`src/rtl/pic_pkg.sv`:
```
// Shared types and helpers for the 8259A-style interrupt controller.
// Latency: none (types, constants and pure functions only).
// Backpressure: not applicable.
package pic_pkg;

  localparam int NUM_LEVELS = 8;

  // Level reported to the CPU when INTA arrives with no request pending.
  localparam logic [2:0] SPURIOUS_LEVEL = 3'd7;

  typedef enum logic [1:0] {
    IDLE,
    REQ,
    ACK1,
    ACK2
  } state_t;

  // Encodes a one-hot request to its level; an empty vector maps to the
  // spurious level so callers get the right answer without a special case.
  function automatic logic [2:0] onehot_to_level(input logic [7:0] oh);
    logic [2:0] lvl;
    lvl = SPURIOUS_LEVEL;
    for (int i = NUM_LEVELS - 1; i >= 0; i--) begin
      if (oh[i]) lvl = 3'(i);
    end
    return lvl;
  endfunction

  function automatic logic [7:0] level_to_onehot(input logic [2:0] lvl);
    return 8'b0000_0001 << lvl;
  endfunction

endpackage

```
`src/rtl/isr_priority_scan.sv`:
```
// Finds the highest-priority in-service level under the current rotation.
// Latency: combinational.
// Backpressure: none.
module isr_priority_scan
  import pic_pkg::*;
(
  input  logic [7:0] isr,
  input  logic [7:0] highest_level_in_service,
  output logic       found,
  output logic [2:0] level
);

  logic [2:0] start;

  // Scan upward from the level just after the lowest-priority marker,
  // wrapping mod 8; with no marker, level 0 is the highest priority.
  always_comb begin
    start = (highest_level_in_service == 8'h00) ? 3'd0
          : onehot_to_level(highest_level_in_service) + 3'd1;
    found = |isr;
    level = 3'd0;
    for (int i = NUM_LEVELS - 1; i >= 0; i--) begin
      if (isr[start + 3'(i)]) level = start + 3'(i);
    end
  end

endmodule

```
`src/rtl/inta_sequencer.sv`:
```
// INT/INTA handshake sequencer with in-service register and EOI handling.
// Latency: INT one cycle after a request; ISR/clear_irr and vector one cycle after each INTA edge.
// Backpressure: none; the CPU paces the handshake through intack.
module inta_sequencer
  import pic_pkg::*;
(
  input  logic       clk,
  input  logic       reset,
  input  logic [7:0] interrupt,
  input  logic       intack,
  input  logic [4:0] vector_base,
  input  logic       auto_eoi,
  input  logic       auto_rotate,
  input  logic       eoi_valid,
  input  logic       eoi_specific,
  input  logic       eoi_rotate,
  input  logic [2:0] eoi_level,
  output logic       int_out,
  output logic [7:0] clear_irr,
  output logic [7:0] isr,
  output logic [7:0] highest_level_in_service,
  output logic [7:0] vector_out,
  output logic       vector_valid
);

  state_t     state;
  logic       intack_q;
  logic [2:0] level_q;
  logic       spurious_q;

  logic       ack_edge;
  logic       take_ack;
  logic       finish_ack;
  logic       scan_found;
  logic [2:0] scan_level;
  logic [7:0] isr_clr;
  logic [7:0] isr_set;
  logic [7:0] hlis_nxt;

  assign ack_edge   = intack & ~intack_q;
  assign take_ack   = (state == REQ)  && ack_edge;
  assign finish_ack = (state == ACK1) && ack_edge;

  isr_priority_scan u_scan (
    .isr                      (isr),
    .highest_level_in_service (highest_level_in_service),
    .found                    (scan_found),
    .level                    (scan_level)
  );

  // Gather this cycle's ISR clears/sets and the next rotation marker;
  // an explicit EOI rotation overrides an auto-EOI rotation in the same cycle.
  always_comb begin
    isr_clr  = 8'h00;
    isr_set  = 8'h00;
    hlis_nxt = highest_level_in_service;
    if (finish_ack && auto_eoi && !spurious_q) begin
      isr_clr = isr_clr | level_to_onehot(level_q);
      if (auto_rotate) hlis_nxt = level_to_onehot(level_q);
    end
    if (eoi_valid) begin
      if (eoi_specific) begin
        isr_clr = isr_clr | level_to_onehot(eoi_level);
        if (eoi_rotate) hlis_nxt = level_to_onehot(eoi_level);
      end else if (scan_found) begin
        isr_clr = isr_clr | level_to_onehot(scan_level);
        if (eoi_rotate) hlis_nxt = level_to_onehot(scan_level);
      end
    end
    if (take_ack && interrupt != 8'h00) begin
      isr_set = level_to_onehot(onehot_to_level(interrupt));
    end
  end

  // Handshake FSM with registered INT, IRR-clear pulse and vector outputs.
  always_ff @(posedge clk) begin
    if (reset) begin
      state        <= IDLE;
      intack_q     <= 1'b0;
      level_q      <= SPURIOUS_LEVEL;
      spurious_q   <= 1'b0;
      int_out      <= 1'b0;
      clear_irr    <= 8'h00;
      vector_out   <= 8'h00;
      vector_valid <= 1'b0;
    end else begin
      intack_q  <= intack;
      clear_irr <= 8'h00;
      case (state)
        IDLE: begin
          if (interrupt != 8'h00) begin
            state   <= REQ;
            int_out <= 1'b1;
          end
        end
        REQ: begin
          // An INTA edge wins over a withdrawn request: that is the spurious path.
          if (ack_edge) begin
            state      <= ACK1;
            level_q    <= onehot_to_level(interrupt);
            spurious_q <= (interrupt == 8'h00);
            if (interrupt != 8'h00) begin
              clear_irr <= level_to_onehot(onehot_to_level(interrupt));
            end
          end else if (interrupt == 8'h00) begin
            state   <= IDLE;
            int_out <= 1'b0;
          end
        end
        ACK1: begin
          if (ack_edge) begin
            state        <= ACK2;
            int_out      <= 1'b0;
            vector_out   <= {vector_base, level_q};
            vector_valid <= 1'b1;
          end
        end
        ACK2: begin
          if (!intack) begin
            state        <= IDLE;
            vector_valid <= 1'b0;
          end
        end
        default: state <= IDLE;
      endcase
    end
  end

  // In-service register and rotation marker; a set beats a clear on the same bit.
  always_ff @(posedge clk) begin
    if (reset) begin
      isr                      <= 8'h00;
      highest_level_in_service <= 8'h00;
    end else begin
      isr                      <= (isr & ~isr_clr) | isr_set;
      highest_level_in_service <= hlis_nxt;
    end
  end

endmodule
```
`config.mk`:
```
export PLATFORM = ihp-sg13g2
export DESIGN_NAME = inta_sequencer
export DESIGN_NICKNAME = d
export VERILOG_FILES = /design/src/rtl/pic_pkg.sv /design/src/rtl/isr_priority_scan.sv /design/src/rtl/inta_sequencer.sv
export SDC_FILE = /design/constraint.sdc
export NUM_CORES = 1
export LEC_CHECK = 0
export ABC_CLOCK_PERIOD_IN_PS = 2400
export BUFFER_PORTS_ARGS = -buffer_cell sg13g2_buf_2
export CAP_MARGIN = 25
export CORE_MARGIN = 35
export CORE_UTILIZATION = 45
export CTS_CLUSTER_SIZE = 7
export DETAILED_ROUTE_END_ITERATION = 12
export HOLD_SLACK_MARGIN = 0.12
export PLACE_DENSITY = 0.75
export SYNTH_ARGS = -nofsm -noshare
export SYNTH_HDL_FRONTEND = slang
export SYNTH_HIERARCHICAL = 1
export SYNTH_SLANG_ARGS = --single-unit
export TNS_END_PERCENT = 30
```
`constraint.sdc`:
```
create_clock -name clk -period 2.4 [get_ports clk]
set_input_delay 0.12 -clock clk [delete_from_list [all_inputs] [get_ports clk]]
set_output_delay 0.12 -clock clk [all_outputs]
set_load 0.02 [all_outputs]
```
==> results by group, run 1 <==
Die
  – Initial core utilization: 47.4%
  – FP Rows: 28
  – Tapcells: 0
  – IO Count: 58
  – Die W: 181 µm
  – Core Box Area: 11800 µm²
  – Die height: 181 µm
  – Area of the die: 32900 µm²

Worst hold path
  – Hold path cells: 3
  – Hold EP: clear_irr[1]
  – Min-Delay Path Class: in -> reg
  – Hold path start: interrupt[1]

Timing
  – Worst Tran Pin Value: 0.420 ns
  – Final Hold Vio Count: 0
  – Final worst-path cycle share: 98.5%
  – RSZ-0062 raised after global routing: true
  – Setup violations, final: 0
  – Rel. slew slack: 83.3%
  – Peak Freq: 423 MHz
  – Final TNS setup: 0 ns
  – Final worst slack: 0.0368 ns
  – Worst hold slack: 0.148 ns
  – Max-fanout violation count: 0
  – Fin Clk Skew: 0.00668 ns
  – Fin. max-slew vios: 0
  – Final period demand of the worst path: 2.36 ns

Setup path
  – Reg-to-reg endpoint: isr[5]
  – Worst setup path startpoint: highest_level_in_service[6]
  – Critical-path cell list: nand2b_1 -> a221oi_1 -> buf_2 -> nor2_2 -> buf_8 -> buf_1 -> mux2_1 -> o21ai_1 -> nand4_1 -> a21oi_1 -> o21ai_1 -> a22oi_1 -> o21ai_1 -> buf_1 -> and2_1 -> a22oi_1 -> nor2b_1 -> o21ai_1
  – Largest stage delay, worst path: 0.22 ns
  – WS Path Type: reg -> reg
  – Worst r2r src: highest_level_in_service[6]
  – Required time worst endpoint: 2.49 ns
  – Worst setup EP type: flop
  – Crit-path slowest cell: a221oi_1
  – Worst-path maximum fanout: 5
  – Data arrival, critical path: 2.45 ns
  – Flop-to-flop setup slack: 0.04 ns
  – Worst-case reg-to-reg path depth: 18
  – CP startpoint kind: flop
  – Worst path most repeated cell: o21ai_1

GRT
  – Initial antenna violation count: 0
  – Largest net degree at the start of global routing: 9
  – First-pass GRT wire length: 21300 µm
  – Total GRT Usage: 5.53%
  – Grt total ovfl: 0
  – Vias in the first global route: 3209

Finish
  – Antenna diodes: 0
  – Design area: 6980 µm²
  – Area growth, synth to finish: 24.9%
  – Share of cells above drive strength 1: 19.4%
  – Final net count: 571
  – Fin util: 59.2%

Pwr
  – VDD IR max: 2.62 mV
  – Cell Pwr Density: 211 nW/µm²
  – Internal power: 1.18 mW
  – Clock Power Share: 20.7%
  – Net Switching: 285 µW
  – Leakage power: 331 nW
  – Switching portion of total power: 19.4%
  – Combinational share of power: 14.4%
  – Sequential Power Share: 64.9%

Drt
  – Routed len/inst: 25.6 µm
  – Drc violations: 0
  – Vias: 3349
  – Routed WL: 14200 µm
  – Final antenna-violating net count: 0
  – Vias/cell: 6.07
  – Initial DRC count: 196
  – First-pass iteration count of the detailed router: 4

CTS
  – Clock transition at path regs: 0.04 ns
  – Clk buf depth: 2
  – Clock root cell: buf_4
  – Worst skew pair latency: 0.22 ns
  – Clk sinks: 41
  – CTS buffer count: 9
  – CTS tree: done
  – Htree depth: 3

Place
  – Post-DP HPWL: 11300 µm
  – Pre-CTS setup slack: -0.0298 ns
  – Port bufs: 57
  – GPL Wtd Cong: 0.515
  – DP Area: 6440 µm²

Synth
  – Top FF cell, synth: dfrbpq_1
  – Instance count of the mapped netlist: 392
  – FF+latch count, synth: 41
  – Post-synthesis sequential area ratio: 35.9%
  – Post-Syn Area per Cell: 14.3 µm²
  – Netlist cell types: 34
  – Mapped Area: 5590 µm²
  – YS warnings: 4

Status
  – Status: completed

Flow run
  – # Max-Cap Violations: 0
-- per-stage QoR --
step	total power [mW]	std cells
finish	1.47	552
global route	1.53	552
CTS	1.47	539
detailed placement	1.15	509
global placement	1.15	509
floorplan	1.10	432
-- synthesized netlist by cell type, types with 7 or more instances --
| cell type | instances | area, µm² |
|---|---|---|
| or2_1 | 10 | 90.7 |
| a22oi_1 | 9 | 97.6 |
| mux2_1 | 14 | 254 |
| dfrbpq_1 | 41 | 2010 |
| a21oi_1 | 30 | 272 |
| and2_1 | 19 | 172 |
| o21ai_1 | 53 | 481 |
| nor3_1 | 12 | 109 |
| nand2_1 | 43 | 312 |
| nand3_1 | 9 | 81.6 |
| mux4_1 | 7 | 267 |
| nor2_1 | 22 | 160 |
| nor2b_1 | 19 | 172 |
| inv_1 | 26 | 142 |
| nand2b_1 | 19 | 172 |
-- cell usage in the layout, fill, tap and decap left out, drive strengths merged, types with 19 or more instances in the layout --
cell    count
dfrbpq     41
o21ai      53
nor2b      21
a21oi      30
nand2b     20
and2       19
nand2      43
inv        34
buf       116
tiehi      41
nor2       27
-- how the worst max path moves through the flow --
stage	to	slack (ns)
floorplan	isr[3]	0.25
global placement	isr[7]	0.02
detailed placement	highest_level_in_service[4]	-0.03
CTS	highest_level_in_service[7]	0.02
global route	isr[5]	-0.07
finish	isr[5]	0.04
-- cells by family after synthesis --
logic type | synth area share [%]
multiplexers | 10.0
AO/OA/AOI/OAI | 17.7
AND/OR/NAND/NOR | 30.3
flip-flops | 35.9
other | 0.130
buffers and inverters | 5.94
-- timing repair --
item	4_1_cts	5_1_grt
resized for setup	0	19
hold endpoints to repair	11	0
pin swaps	2	19
setup buffers	6	13
setup endpoints to repair	9	16
hold buffers	8	0
-- flip-flops by register name, indices dropped and copies added (netlist names), 2 cells and up --
| register | flops |
|---|---|
| vector_out | 8 |
| isr | 8 |
| level_q | 3 |
| highest_level_in_service | 8 |
| clear_irr | 8 |
| state | 2 |
-- per-layer routing --
| layer | part of all wire, % | GRT usage (%) | wire length [µm] | vias to the layer above |
|---|---|---|---|---|
| Metal4 | 5.1 | 0.314 | 723 | 0 |
| Metal1 | - | - | - | 1686 |
| Metal5 | 0 | 0 | 0 | - |
| Metal3 | 40 | 8.11 | 5660 | 119 |
| Metal2 | 55 | 14.4 | 7770 | 1544 |
-- worst max-delay path, delay by kind of cell, from the launching register on --
family / cells / cell delay, ns
compound gates: 8 / 1.04
simple gates: 5 / 0.41
buf+inv: 4 / 0.41
flops: 1 / 0.21
mux: 1 / 0.15
-- power groups by stage --
stage	registers, mW	clock network, mW	logic (mW)
2_1_floorplan	0.968	0	0.132
3_3_place_gp	0.964	0	0.185
3_5_place_dp	0.965	0	0.189
4_1_cts	0.953	0.314	0.202
5_1_grt	0.954	0.344	0.230
6_report	0.954	0.305	0.212
-- layout make-up --
type | count | area [µm²]
inverters | 27 | 149
clock buffers | 9 | 131
multi-input cells | 312 | 3290
clock inverters | 7 | 38.1
fillers | 676 | 4800
repair buffers | 115 | 1060
flip-flops and latches | 41 | 2020
tie cells | 41 | 298
Power figures use the tool's default switching activity.
==> run 2, diff against run 1 <==
Settings changed: ABC_CLOCK_PERIOD_IN_PS 2400 to 2550.
Clock period 2.4 ns to 2.55 ns, I/O delays scaled along.
==> run 2 against run 1 <==
Utilization decreased by 1.4 points. Sequential share of layout area increased by 0.58 points. Count of clock-buffer cells in the layout unchanged. Worst hold slack got worse by 0.0052 ns. Routed wire length decreased by 3.1%. Setup slack improved by 0.080 ns. Non-clock buffer count decreased by 13. Cell count decreased by 2.4%. Critical path type unchanged.
==> results by group, run 2 (synthesized netlist as in run 1, its figures left out) <==
Finish
  – Final net count: 558 (was 571)
  – Most frequent cells in the layout: buf_2, o21ai_1, nand2_1, dfrbpq_1, tiehi (was buf_2, o21ai_1, tiehi, buf_1, nand2_1)
  – # fillers: 684 (was 676)
  – Antenna diodes: 0 (unchanged)
  – Commonest non-fill, non-tap cell in the layout: buf_2 (unchanged)
  – Share of cells above drive strength 1: 16.3% (was 19.4%)
  – Reg area: 2010 µm² (was 2020 µm²)
  – Fin util: 57.8% (was 59.2%)
  – Area growth, synth to finish: 21.8% (was 24.9%)
  – Multi-input logic area: 3250 µm² (was 3290 µm²)

Die
  – Tapcells: 0 (unchanged)
  – IO Count: 58 (unchanged)
  – Core Box Area: 11800 µm² (unchanged)
  – FP Rows: 28 (unchanged)
  – Die height: 181 µm (unchanged)
  – Die W: 181 µm (unchanged)
  – Area of the die: 32900 µm² (unchanged)
  – Initial core utilization: 47.4% (unchanged)

GRT
  – Largest net degree at the start of global routing: 9 (unchanged)
  – Vias in the first global route: 3198 (was 3209)
  – First-pass GRT wire length: 20700 µm (was 21300 µm)
  – Grt total ovfl: 0 (unchanged)
  – Total GRT Usage: 5.40% (was 5.53%)
  – Initial antenna violation count: 0 (unchanged)

Timing
  – Fin. max-slew vios: 0 (unchanged)
  – Rel. slew slack: 87.0% (was 83.3%)
  – Fin Clk Skew: 0.00621 ns (was 0.00668 ns)
  – Max-fanout violation count: 0 (unchanged)
  – Final worst slack: 0.116 ns (was 0.0368 ns)
  – Peak Freq: 411 MHz (was 423 MHz)
  – Worst Tran Pin Value: 0.326 ns (was 0.420 ns)
  – Final Hold Vio Count: 0 (unchanged)
  – Final TNS setup: 0 ns (unchanged)
  – Final period demand of the worst path: 2.43 ns (was 2.36 ns)
  – Setup violations, final: 0 (unchanged)
  – Final worst-path cycle share: 95.4% (was 98.5%)

Place
  – Port bufs: 57 (unchanged)
  – Post-DP HPWL: 11000 µm (was 11300 µm)
  – Pre-CTS setup slack: 0.0885 ns (was -0.0298 ns)
  – GPL Wtd Cong: 0.522 (was 0.515)

CTS
  – Clk buf depth: 2 (unchanged)
  – Clock root cell: buf_4 (unchanged)
  – CTS buffer count: 9 (unchanged)
  – Clk sinks: 41 (unchanged)
  – CTS tree: done (unchanged)
  – Clock transition at path regs: 0.05 ns (was 0.04 ns)
  – Worst skew pair latency: 0.23 ns (was 0.22 ns)
  – Htree depth: 3 (unchanged)

Setup path
  – Worst path most repeated cell: o21ai_1 (unchanged)
  – Data arrival, critical path: 2.54 ns (was 2.45 ns)
  – Crit-path slowest cell: dfrbpq_1 (was a221oi_1)
  – Critical-path cell list: or2_1 -> o21ai_1 -> nor2b_2 -> buf_2 -> mux4_1 -> nor2_1 -> nor2_1 -> o21ai_1 -> a21oi_1 -> o21ai_1 -> nor2b_1 -> a21o_1 -> a21o_1 -> a21oi_1 (was nand2b_1 -> a221oi_1 -> buf_2 -> nor2_2 -> buf_8 -> buf_1 -> mux2_1 -> o21ai_1 -> nand4_1 -> a21oi_1 -> o21ai_1 -> a22oi_1 -> o21ai_1 -> buf_1 -> and2_1 -> a22oi_1 -> nor2b_1 -> o21ai_1)
  – Worst-path maximum fanout: 8 (was 5)
  – WS Path Type: reg -> reg (unchanged)
  – Largest stage delay, worst path: 0.25 ns (was 0.22 ns)
  – Worst-case reg-to-reg path depth: 14 (was 18)
  – CP startpoint kind: flop (unchanged)
  – Required time worst endpoint: 2.66 ns (was 2.49 ns)
  – Worst setup EP type: flop (unchanged)

Drt
  – First-pass iteration count of the detailed router: 4 (unchanged)
  – Routed len/inst: 25.4 µm (was 25.6 µm)
  – Final antenna-violating net count: 0 (unchanged)
  – Vias: 3271 (was 3349)
  – Initial DRC count: 179 (was 196)
  – Routed WL: 13700 µm (was 14200 µm)
  – Vias/cell: 6.07 (about the same)
  – Drc violations: 0 (unchanged)

Worst hold path
  – Hold path cells: 3 (unchanged)
  – Min-Delay Path Class: in -> reg (unchanged)

Flow run
  – # Max-Cap Violations: 0 (unchanged)

Pwr
  – Cell Pwr Density: 203 nW/µm² (was 211 nW/µm²)
  – Total power: 1.39 mW (was 1.47 mW)
  – Leakage power: 337 nW (was 331 nW)
  – VDD IR max: 2.79 mV (was 2.62 mV)

Status
  – Status: completed (unchanged)
run 2: cell count changes in the layout (fill, tap and decap cells not counted), sizes merged:
cell | before | now
dlygate4sd3 | 8 | 9
buf | 116 | 102
run 2: worst paths after layout:
path,from,to,slack [ns]
worst max-delay path,highest_level_in_service[4],isr[3],0.12
worst min-delay path,interrupt[2],clear_irr[3],0.14
worst max register to register,highest_level_in_service[4],isr[3],0.12
worst min register to register,vector_out[7],vector_out[7],0.30
run 2: where the power goes:
| part | internal (mW) | switching, mW | total (mW) |
|---|---|---|---|
| logic | 0.0880 | 0.104 | 0.192 |
| clock network | 0.138 | 0.157 | 0.295 |
| registers | 0.884 | 0.0137 | 0.898 |
| total | 1.11 | 0.275 | 1.39 |
run 2: routing by layer:
layer / wire length [µm] / up-vias / share of wire, % / GRT usage, %
Metal1: - / 1670 / - / -
Metal2: 7670 / 1481 / 56 / 14.5
Metal3: 5350 / 120 / 39 / 7.76
Metal4: 695 / 0 / 5.1 / 0.0655
Metal5: 0 / - / 0 / 0
run 2: final cells by class:
type                       instances  share of cell area, %
multi-input combinational        312                   47.7
sequential                        41                   29.5
timing repair buffer             102                   13.8
tie                               41                   4.37
inverter                          27                   2.18
clock buffer                       9                   1.92
clock inverter                     7                  0.559
run 2: timing repair:
action,in CTS,in global routing
setup buffers,0,13
gates resized for setup,0,4
hold buffers,9,0
endpoints found under the hold margin,11,0
endpoints found under the setup margin,0,16
run 2: metrics by stage:
| stage | cells | area [µm²] | hold WS (ns) |
|---|---|---|---|
| after global placement | 501 | 6380 | 0.285 |
| after global routing | 539 | 6810 | 0.127 |
| final | 539 | 6810 | 0.142 |
| after detailed placement | 501 | 6380 | 0.294 |
| after floorplan | 432 | 5880 | 0.220 |
| after CTS | 526 | 6700 | 0.122 |
run 2: critical path: cells and delay by family (launching register included):
family,cells,cell delay (ns)
AOI/OAI and AO/OA,7,0.97
buffers and inverters,1,0.14
DFF,1,0.25
muxes,1,0.23
and+or+nand+nor,5,0.73
